--- config.mk ---
export PLATFORM = asap7
export DESIGN_NAME = packet_receiver
export DESIGN_NICKNAME = d
export VERILOG_FILES = /design/src/rtl/packet_receiver.sv
export SDC_FILE = /design/constraint.sdc
export NUM_CORES = 1
export LEC_CHECK = 0
export BUFFER_PORTS_ARGS = -buffer_cell BUFx2_ASAP7_75t_R
export CAP_MARGIN = 40
export CORE_MARGIN = 2.5
export CORE_UTILIZATION = 41
export CORNER = WC
export DETAILED_ROUTE_END_ITERATION = 10
export PLACE_DENSITY = 0.64
export SYNTH_ARGS = -nofsm -noshare
export SYNTH_HDL_FRONTEND = slang
export SYNTH_SLANG_ARGS = --single-unit
--- constraint.sdc ---
# times in ps, capacitances in fF
create_clock -name clk_hifreq -period 690 [get_ports clk_hifreq]
set_input_delay 103.5 -clock clk_hifreq [delete_from_list [all_inputs] [get_ports clk_hifreq]]
set_output_delay 103.5 -clock clk_hifreq [all_outputs]
set_load 5 [all_outputs]
--- src/rtl/packet_receiver.sv ---
// packet_receiver: sink for a sop/eop/wren word stream. Frames words into
// packets, buffers them in a FIFO with registered rdy flow control, and
// re-emits them on a valid/ready interface with abort tagging and
// framing-error reporting.
// Optional build macro PKT_RX_STATS_EN: when defined, pkt_count/err_count are
// saturating statistics counters; when undefined both ports read 0.
module packet_receiver #(
  parameter int DATA_W  = 32,
  parameter int DEPTH   = 16,
  parameter int MAX_LEN = 64
) (
  input  logic              clk_hifreq,
  input  logic              rst,
  input  logic              en,
  input  logic              sop,
  input  logic              eop,
  input  logic              wren,
  input  logic [DATA_W-1:0] datain,
  output logic              rdy,
  output logic [DATA_W-1:0] out_data,
  output logic              out_sop,
  output logic              out_eop,
  output logic              out_abort,
  output logic              out_valid,
  input  logic              out_ready,
  output logic              frame_err,
  output logic              ovf_err,
  output logic [15:0]       pkt_count,
  output logic [15:0]       err_count
);

  localparam int AW = $clog2(DEPTH);
  localparam int CW = AW + 1;
  localparam int LW = $clog2(MAX_LEN + 1);
  localparam int EW = DATA_W + 3;   // {abort, sop, eop, data}

  typedef enum logic [1:0] {IDLE, RECV, DROP} state_t;

  state_t          state_reg, state_next;
  logic [LW-1:0]   len_reg, len_next;
  logic [AW-1:0]   wr_ptr_reg, rd_ptr_reg;
  logic [CW-1:0]   count_reg, count_next;
  logic [EW-1:0]   mem_reg [DEPTH];
  logic [EW-1:0]   wr_entry, head;
  logic            accept, rd_fire, full, ovf_hit;
  logic            wr_fire, fsm_err, pkt_done;
  logic            rdy_reg, frame_err_reg, ovf_err_reg;

  assign accept  = wren && en;
  assign full    = (count_reg == CW'(DEPTH));
  assign rd_fire = out_valid && out_ready;

  // Framing decode: decides what (if anything) the accepted word writes and
  // where the FSM goes; an overflow drop freezes the FSM and suppresses the write.
  always_comb begin
    state_next = state_reg;
    len_next   = len_reg;
    wr_fire    = 1'b0;
    wr_entry   = {1'b0, sop, eop, datain};
    fsm_err    = 1'b0;
    pkt_done   = 1'b0;
    ovf_hit    = accept && full && !rd_fire;
    if (accept) begin
      case (state_reg)
        IDLE, DROP: begin
          if (sop) begin
            wr_fire  = 1'b1;
            wr_entry = {1'b0, 1'b1, eop, datain};
            if (eop) begin
              pkt_done   = 1'b1;
              state_next = IDLE;
            end else begin
              len_next   = LW'(1);
              state_next = RECV;
            end
          end else if (state_reg == IDLE) begin
            fsm_err = 1'b1;            // stray word outside a packet
          end else if (eop) begin
            state_next = IDLE;         // tail of a truncated packet ends
          end
        end
        RECV: begin
          if (sop) begin
            // New packet cuts the current one short: tag it as an abort.
            wr_fire  = 1'b1;
            wr_entry = {1'b1, 1'b1, eop, datain};
            fsm_err  = 1'b1;
            len_next = LW'(1);
            if (eop) begin
              pkt_done   = 1'b1;
              state_next = IDLE;
            end
          end else if (eop) begin
            wr_fire    = 1'b1;
            wr_entry   = {1'b0, 1'b0, 1'b1, datain};
            pkt_done   = 1'b1;
            state_next = IDLE;
          end else if (len_reg == LW'(MAX_LEN - 1)) begin
            // Packet too long: close it here and discard the remainder.
            wr_fire    = 1'b1;
            wr_entry   = {1'b0, 1'b0, 1'b1, datain};
            fsm_err    = 1'b1;
            state_next = DROP;
          end else begin
            wr_fire  = 1'b1;
            wr_entry = {1'b0, 1'b0, 1'b0, datain};
            len_next = len_reg + LW'(1);
          end
        end
        default: state_next = IDLE;
      endcase
    end
    if (ovf_hit) begin
      state_next = state_reg;
      len_next   = len_reg;
      wr_fire    = 1'b0;
      fsm_err    = 1'b0;
      pkt_done   = 1'b0;
    end
  end

  assign count_next = count_reg + CW'(wr_fire) - CW'(rd_fire);

  // FSM, FIFO pointers/occupancy and registered status outputs.
  always_ff @(posedge clk_hifreq or negedge rst) begin
    if (!rst) begin
      state_reg     <= IDLE;
      len_reg       <= '0;
      wr_ptr_reg    <= '0;
      rd_ptr_reg    <= '0;
      count_reg     <= '0;
      rdy_reg       <= 1'b0;
      frame_err_reg <= 1'b0;
      ovf_err_reg   <= 1'b0;
    end else begin
      state_reg     <= state_next;
      len_reg       <= len_next;
      count_reg     <= count_next;
      if (wr_fire) wr_ptr_reg <= wr_ptr_reg + AW'(1);
      if (rd_fire) rd_ptr_reg <= rd_ptr_reg + AW'(1);
      // Two free entries cover the sender's one-cycle reaction to rdy.
      rdy_reg       <= en && (count_next <= CW'(DEPTH - 2));
      frame_err_reg <= fsm_err || ovf_hit;
      if (ovf_hit) ovf_err_reg <= 1'b1;
    end
  end

  // FIFO storage: one write-enabled register per entry, no reset needed.
  generate
    for (genvar gi = 0; gi < DEPTH; gi++) begin : g_mem
      always_ff @(posedge clk_hifreq) begin
        if (wr_fire && (wr_ptr_reg == AW'(gi))) mem_reg[gi] <= wr_entry;
      end
    end
  endgenerate

  // Head is shown combinationally and masked to 0 while the FIFO is empty.
  assign head      = mem_reg[rd_ptr_reg];
  assign out_valid = (count_reg != '0);
  assign out_data  = out_valid ? head[DATA_W-1:0] : '0;
  assign out_eop   = out_valid && head[DATA_W];
  assign out_sop   = out_valid && head[DATA_W+1];
  assign out_abort = out_valid && head[DATA_W+2];
  assign rdy       = rdy_reg;
  assign frame_err = frame_err_reg;
  assign ovf_err   = ovf_err_reg;

`ifdef PKT_RX_STATS_EN
  logic [15:0] pkt_count_reg, err_count_reg;

  // Saturating statistics: completed packets and error pulses.
  always_ff @(posedge clk_hifreq or negedge rst) begin
    if (!rst) begin
      pkt_count_reg <= '0;
      err_count_reg <= '0;
    end else begin
      if (pkt_done && (pkt_count_reg != 16'hFFFF))
        pkt_count_reg <= pkt_count_reg + 16'd1;
      if ((fsm_err || ovf_hit) && (err_count_reg != 16'hFFFF))
        err_count_reg <= err_count_reg + 16'd1;
    end
  end

  assign pkt_count = pkt_count_reg;
  assign err_count = err_count_reg;
`else
  assign pkt_count = 16'd0;
  assign err_count = 16'd0;
`endif

endmodule

==> results of run 1 <==
==> worst min-delay path by stage <==
stage	startpoint	end	slack, ps	depth (start not counted)
5_1_grt	eop	state_reg[1]$_DFFE_PN0P_	13	3
3_5_place_dp	mem_reg[10][32]$_DFFE_PP_	mem_reg[10][32]$_DFFE_PP_	80	1
3_3_place_gp	mem_reg[10][32]$_DFFE_PP_	mem_reg[10][32]$_DFFE_PP_	80	1
6_report	eop	state_reg[1]$_DFFE_PN0P_	20	3
2_1_floorplan	rst	count_reg[0]$_DFF_PN0_	75	0
4_1_cts	eop	state_reg[1]$_DFFE_PN0P_	15	3
==> metrics by stage <==
step,std cells,utilization [%]
2_1_floorplan,3330,-
6_report,3578,44.3
5_1_grt,3578,44.3
3_5_place_dp,3476,41.7
3_3_place_gp,3476,41.7
4_1_cts,3575,44.1
==> synthesized netlist by cell type (all sizes together) (2+ instances only) <==
library cell / number
NOR2: 225
AND3: 74
NAND2: 361
AND4: 43
DFFASRHQN: 25
BUF: 315
OR4: 17
OR3: 147
INV: 308
DFFHQN: 560
OR2: 9
XNOR2: 8
XOR2: 4
AND2: 249
OA21: 129
AO21: 507
OA211: 281
OAI21: 4
OR5: 2
==> worst max-delay path, cell delays in order (launching register included) <==
cell and delay [ps]:
DFFASRHQNx1 116, BUFx5 100, OR3x1 81, AND3x1 30, OA21x2 38, BUFx2 43
==> layout make-up <==
class / instances / area [sq um]
Timing Repair Buffer: 215 / 26.0
Sequential cell: 585 / 173
Clock buffer: 54 / 12.8
Inverter: 308 / 13.6
Multi-Input combinational cell: 2065 / 195
Tie cell: 57 / 2.49
Clock inverter: 6 / 0.875
Tap cell: 288 / 8.40
Fill cell: 4887 / 544
==> routing by layer <==
metal | GRT usage [%] | up-vias | part of all wire, %
M1 | - | 10700 | -
M2 | 22.5 | 15900 | 41
M3 | 17.1 | 1725 | 45
M4 | 2.22 | 129 | 12
M5 | 1.34 | 0 | 2.0
M6 | 0 | 0 | 0
M7 | 0 | - | 0
==> power groups by stage <==
stage | registers (mW) | clock network [mW] | logic (mW)
floorplan | 1.69 | 0 | 1.69
global placement | 1.72 | 0 | 1.94
detailed placement | 1.71 | 0 | 1.94
CTS | 1.69 | 0.586 | 2.14
global route | 1.71 | 0.608 | 2.26
finish | 1.69 | 0.583 | 2.17
==> cells by family (layout without fill, tap and decap cells) <==
logic type | count (synthesis) | count (layout)
AND/OR/NAND/NOR | 1128 | 1128
AO/OA/AOI/OAI | 924 | 924
buffers and inverters | 623 | 583
XOR/XNOR | 12 | 12
flip-flops | 585 | 585
adder cells (fa/ha/maj) | 1 | 1
other | 2 | 57
==> timing repair <==
item,4_1_cts,5_1_grt
pin swaps,10,8
setup buffers,14,0
resized for setup,179,24
hold buffers,2,0
hold endpoints to repair,7,0
endpoints found under the setup margin,35,35
gates cloned,23,3
==> results.toml, run 1 <==
[outcome]
status = "finished, violations left"
violations = "negative setup slack"

[synthesis]
yosys.area.top_type = "DFFHQNx1"
synth.area.top_cells = "DFFHQNx1, AO21x1, OA211x2"
synth_simple_gate_area_share_pct = 24.6
yosys.area_share.adder_pct = 0.0503
synth_top_area_share_pct = 40.2
synth.cell_area_sq_um = 406
synth_cell_types = 35
ys_ff_latch = 585
synth-main-ff-cell = "DFFHQNx1"
syn_avg_cell_area_sq_um = 0.124
synth-seq-area-share_pct = 42.6
synth_comb_area_leader = "simple AND/OR/NAND/NOR gates"
synth_compound_area_share_pct = 22.8
synth_xor_area_share_pct = 0.474
ys_async_sr_fraction_pct = 4.27
yosys_warnings = 1
syn-instance-count = 3275

[clock_tree]
cts_buffers = 35
htree_levels = 2
cts_tree = "done"
cts-root-buf = "BUFx8"
cts_buffer_depth = 3
clock-sinks = 585
clkLatencyLatePin_ps = 134
clkTransAtPathRegs_ps = 26

[worst_setup_path]
worstSetupPathType = "reg2out"
r2r-end = "mem_reg[12][10]$_DFFE_PP_"
startpoint = "rd_ptr_reg[1]$_DFFE_PN0P_"
worst-r2r-setup-slack_ps = 53
crit_path_start_kind = "flip-flop"
reg2regPathDepth = 8
worstPathRequired_ps = 587
worstPathMaxFanout = 72
crit_arrival_ps = 602
cp-endpoint = "out_data[4]"
end_kind = "primary output"
r2r_start = "count_reg[3]$_DFF_PN0_"

[drt]
routed_wl_mm = 10.2
vias_per_cell = 7.95
wl_m4_mm = 1.18
ant_nets = 0
wl_per_cell_um = 2.86
vias = 28500
first_pass_iters = 4
wl_m2_mm = 4.20
drt_iter0_markers = 702
wl_m3_mm = 4.65
drc = 0

[timing]
fmax_ghz = 1.42
relSlewSlack_pct = 8.11
rsz0062_at_grt = "true"
fin_crit_ps = 705
hold_viol_final = 0
skew_ps = 14.2
setup_tns_ps = -178
worst_slack_ps = -15.2
min_period_over_period_pct = 102
whs_ps = 20.1
tightest_slew_ps = 294
setup_viol = 25
final_max_slew_viol_count = 0

[grt]
gr-total-overflow = 0
grt_max_degree = 73
grt_first_pass_wirelength_mm = 14.7
track_usage_pct = 8.86
grt_pass1_vias = 24000

[power]
internal-power_mw = 2.94
p_sw_share_pct = 33.7
leakage_nw = 5290
total_power_mw = 4.44
p_sw_mw = 1.49
pwr-share-comb_pct = 48.8
ir_drop_v = 0.00509
clkPwrFrac_pct = 13.1
pwr-share-seq_pct = 38.0
power.density_nw_per_um2 = 10300

[floorplanning]
die_y_um = 36.5
rows = 115
dieArea_sq_um = 1330
pin_count = 110
fp.dieW_um = 36.5
coreArea_sq_um = 976
initial_core_util_pct = 41.6

[finish]
finalNetCount = 3307
final_common_cell = "DFFHQNx1"
finalInstanceArea_sq_um = 432
largest_reg_flops = 560
mostFrequentLayoutCells = "DFFHQNx1, AO21x1, NAND2x1, INVx1, OA211x2"
diodes = 0
drive_above_1_share_pct = 32.4
syn2layout_area_growth_pct = 6.42

[placement]
place_congestion = 0.547
hpwl_mm = 5.80
place_ws_ps = 54.4
port_buffers = 77
place_area_sq_um = 407

[worst_hold_path]
hold_path.class = "in2reg"

[run]
maxCapViolCount = 0
No activity file was read; power rests on OpenSTA's default activity.
==> inputs of run 2 (changes only) <==
Settings changed: CTS_BUF_LIST set to BUFx4_ASAP7_75t_R BUFx8_ASAP7_75t_R BUFx16f_ASAP7_75t_R.
==> run 2 against run 1 <==
- the run still ends with negative setup slack unresolved
- clock power is essentially flat
- sequential cell count is the same
- largest power group unchanged
- final area is essentially flat
- utilization is essentially flat
- combinational power is essentially flat
- via count grew 0.39%
- first-iteration DRC count shrank 5.4%
==> results.toml, run 2 (synthesized netlist as in run 1, its figures left out) <==
[finish]
largest_reg_flops = 560
syn2layout_area_growth_pct = 6.41
finalNonFillerCells = 3578
drive_above_1_share_pct = 32.4
final_common_cell = "DFFHQNx1"
finalNetCount = 3307
diodes = 0
mostFrequentLayoutCells = "DFFHQNx1, AO21x1, NAND2x1, INVx1, OA211x2"
fillers = 4888

[outcome]
status = "finished, violations left"
violations = "negative setup slack"

[timing]
final_max_slew_viol_count = 0
tightest_slew_ps = 303
min_period_over_period_pct = 103
setup_viol = 26
hold_viol_final = 0
worst_slack_ps = -19.0
fmax_ghz = 1.41
relSlewSlack_pct = 5.38
skew_ps = 14.6
rsz0062_at_grt = "true"
fin_crit_ps = 709
whs_ps = 19.2

[worst_setup_path]
worstPathRequired_ps = 587
crit_path_start_kind = "flip-flop"
worstPathMaxFanout = 72
worstSetupPathType = "reg2out"
end_kind = "primary output"
worst-r2r-setup-slack_ps = 50
crit_arrival_ps = 606

[drt]
vias = 28600
routed_wl_mm = 10.3
drc = 0
wl_per_cell_um = 2.86
drt_iter0_markers = 664
vias_per_cell = 7.98
ant_nets = 0
first_pass_iters = 4

[floorplanning]
dieArea_sq_um = 1330
rows = 115
die_y_um = 36.5
initial_core_util_pct = 41.6
coreArea_sq_um = 976
pin_count = 110
fp.dieW_um = 36.5

[grt]
grt_first_pass_wirelength_mm = 14.7
grt_pass1_vias = 24000
gr-total-overflow = 0
track_usage_pct = 8.86
grt_max_degree = 73

[clock_tree]
clkTransAtPathRegs_ps = 25
clkLatencyLatePin_ps = 135
cts_tree = "done"
cts-root-buf = "BUFx8"
htree_levels = 2
cts_buffer_depth = 3
cts_buffers = 35
clock-sinks = 585

[placement]
hpwl_mm = 5.80
place_congestion = 0.547
place_inst = 3476
port_buffers = 77

[worst_hold_path]
hold_path.class = "in2reg"

[power]
ir_drop_v = 0.00511
power.density_nw_per_um2 = 10300
leakage_nw = 5290
total_power_mw = 4.43

[run]
maxCapViolCount = 0
-- run 2: cell count changes in the layout (fill, tap and decap cells not counted) --
cell / change
BUFx4f: -11
BUFx10: -4
INVx2: +4
INVx3: +1
BUFx4: +7
BUFx8: +8
BUFx3: +1
BUFx2: -6
-- run 2: layout make-up --
type	count	area [sq um]	share of cell area (%)
Multi-Input combinational cell	2065	195	45.2
Sequential cell	585	173	40.0
Timing Repair Buffer	215	26.0	6.01
Inverter	308	13.6	3.15
Clock buffer	49	12.5	2.90
Tap cell	288	8.40	1.94
Tie cell	57	2.49	0.577
Clock inverter	11	1.18	0.273
-- run 2: path summary, 6_finish.rpt --
check / from / cells after the start / to
worst max-delay path: rd_ptr_reg[1]$_DFFE_PN0P_ / 5 / out_data[4]
worst min-delay path: eop / 3 / state_reg[1]$_DFFE_PN0P_
worst max register to register: count_reg[3]$_DFF_PN0_ / 8 / mem_reg[12][10]$_DFFE_PP_
worst min register to register: mem_reg[10][32]$_DFFE_PP_ / 1 / mem_reg[10][32]$_DFFE_PP_
max in group asynchronous: rst / 2 / rd_ptr_reg[2]$_DFFE_PN0P_
min in group asynchronous: rst / 2 / len_reg[2]$_DFFE_PN0P_
-- run 2: through the flow --
step                setup slack [ps]  setup TNS, ps  util (%)  instance area, sq um
floorplan                       7.94              0         -                   408
detailed placement              54.4              0      41.7                   407
global placement                59.1              0      41.7                   407
CTS                            -13.8           -181      44.1                   431
finish                         -19.0           -198      44.3                   432
global route                   -33.0           -796      44.3                   432
-- run 2: per-layer routing --
layer	vias to the layer above	global-route usage (%)	routed length, um
M6	0	0	2
M5	2	1.34	207
M4	134	2.22	1200
M1	10700	-	-
M2	16000	22.5	4170
M7	-	0	0
M3	1774	17.1	4670
-- run 2: report_power, final --
part | total, mW | internal (mW) | switching (mW)
Sequential | 1.69 | 1.48 | 0.210
Combinational | 2.16 | 1.16 | 1.00
Clock | 0.583 | 0.301 | 0.282
-- run 2: what timing repair did --
action                                  in CTS  in global routing
hold endpoints to repair                     7                  0
setup buffers                               14                  0
pin swaps                                   10                  7
cloned                                      23                  3
gates resized for setup                    179                 22
hold buffers                                 2                  0
endpoints found under the setup margin      35                 35
-- run 2: critical path, cell delays in order, from the launching register on --
cell and delay [ps]:
DFFASRHQNx1 115, BUFx5 98, OR3x1 83, AND3x1 30, OA21x2 38, BUFx2 43
==> inputs of run 3 (changes only) <==
Settings changed: SKIP_LAST_GASP set to 1.
==> run 3 against run 2 <==
- the flow still finishes with violations (negative setup slack)
- via count barely moved
- worst hold slack is essentially flat
- clock-buffer cell count unchanged
- final area fell by 0.14%
- die area stayed put
- largest cell class unchanged
- highest routed layer unchanged
==> results.toml, run 3 (synthesized netlist as in run 1, its figures left out) <==
[power]
power.density_nw_per_um2 = 10200
total_power_mw = 4.41
leakage_nw = 5270
ir_drop_v = 0.00510

[clock_tree]
clkTransAtPathRegs_ps = 26
cts_tree = "done"
htree_levels = 2
clock-sinks = 585
cts_buffers = 35
cts_buffer_depth = 3
cts-root-buf = "BUFx8"
clkLatencyLatePin_ps = 135

[worst_hold_path]
hold_path.class = "in2reg"

[floorplanning]
die_y_um = 36.5
initial_core_util_pct = 41.6
dieArea_sq_um = 1330
fp.dieW_um = 36.5
rows = 115
pin_count = 110
coreArea_sq_um = 976

[timing]
setup_viol = 29
skew_ps = 14.7
rsz0062_at_grt = "true"
fmax_ghz = 1.42
worst_slack_ps = -13.8
hold_viol_final = 0
min_period_over_period_pct = 102
final_max_slew_viol_count = 0
tightest_slew_ps = 273
fin_crit_ps = 704
whs_ps = 19.2
relSlewSlack_pct = 14.8

[outcome]
status = "finished, violations left"
violations = "negative setup slack"

[finish]
largest_reg_flops = 560
syn2layout_area_growth_pct = 6.26
diodes = 0
finalInstanceArea_sq_um = 431
mostFrequentLayoutCells = "DFFHQNx1, AO21x1, NAND2x1, INVx1, OA211x2"
finalNetCount = 3310
final_common_cell = "DFFHQNx1"
drive_above_1_share_pct = 32.3

[worst_setup_path]
crit_family = "buffers and inverters"
end_kind = "primary output"
crit_top_cell = "BUFx12f"
cpPeakStageDelay_ps = 87
worstSetupPathType = "reg2out"
crit_path_start_kind = "flip-flop"
path_cells = "BUFx6f, BUFx12f, BUFx12f, BUFx12f, NAND2x1, OA211x2, OR3x1, AND3x1, OA21x2, BUFx4f"
worstPathRequired_ps = 587
crit_arrival_ps = 600
cp.buffers_inverters = 5
crit_path_top_delay_cell = "DFFASRHQNx1"
worstPathMaxFanout = 7

[drt]
routed_wl_mm = 10.3
drt_iter0_markers = 655
ant_nets = 0
wl_m3_mm = 4.69
first_pass_iters = 7
vias_per_cell = 7.97
wl_per_cell_um = 2.87
wl_m2_mm = 4.21
drc = 0
wl_m4_mm = 1.19
vias = 28500

[placement]
place_congestion = 0.547
place_area_sq_um = 407
hpwl_mm = 5.80
place_ws_ps = 54.4
port_buffers = 77

[grt]
gr-total-overflow = 0
grt_max_degree = 73
grt_pass1_vias = 24000
track_usage_pct = 8.86
grt_first_pass_wirelength_mm = 14.7

[run]
maxCapViolCount = 0
[run 3: worst paths after layout]
path                                                   to  cells past startpoint  slack, ps                       from
min in group asynchronous          len_reg[2]$_DFFE_PN0P_                      2         23                        rst
worst max-delay path                         out_data[15]                     10        -14  rd_ptr_reg[0]$_DFFE_PN0P_
max in group asynchronous       rd_ptr_reg[3]$_DFFE_PN0P_                      2        616                        rst
worst min register to register  mem_reg[10][32]$_DFFE_PP_                      1         81  mem_reg[10][32]$_DFFE_PP_
worst max register to register  mem_reg[12][17]$_DFFE_PP_                      8         47     count_reg[3]$_DFF_PN0_
worst min-delay path             state_reg[1]$_DFFE_PN0P_                      3         19                        eop
[run 3: worst min-delay path: stages]
cell	delay, ps
BUFx2	31
OR4x1	28
NAND2x1	14
[run 3: metal layers]
metal / part of all wire [%] / vias to the layer above / global-route usage (%)
M1: - / 10700 / -
M7: 0 / - / 0
M6: 0.039 / 0 / 0
M2: 41 / 15900 / 22.5
M4: 12 / 124 / 2.23
M5: 2.0 / 4 / 1.34
M3: 46 / 1782 / 17.1
[run 3: report_power, final]
group / internal [mW] / leakage [nW] / switching (mW)
clock: 0.301 / 282 / 0.281
sequential: 1.48 / 1750 / 0.208
combinational: 1.14 / 3250 / 0.998
total: 2.92 / 5270 / 1.49
[run 3: cell type report]
class	count	area, sq um
multi-input combinational	2065	195
tie	57	2.49
fill	4879	544
clock buffer	49	12.5
tap	288	8.40
sequential	585	173
timing repair buffer	218	25.9
inverter	308	13.6
clock inverter	11	1.18
[run 3: through the flow]
step	util (%)	setup TNS, ps	std cells
finish	44.2	-198	3581
global route	44.2	-951	3581
CTS	44.0	-272	3575
detailed placement	41.7	0	3476
global placement	41.7	0	3476
floorplan	-	0	3330
[run 3: what timing repair did]
action	in CTS	in global routing
setup buffers	14	1
endpoints found under the setup margin	35	35
hold buffers	2	0
pin swaps	6	4
gates resized for setup	142	25
cloned	23	6
hold endpoints to repair	7	0
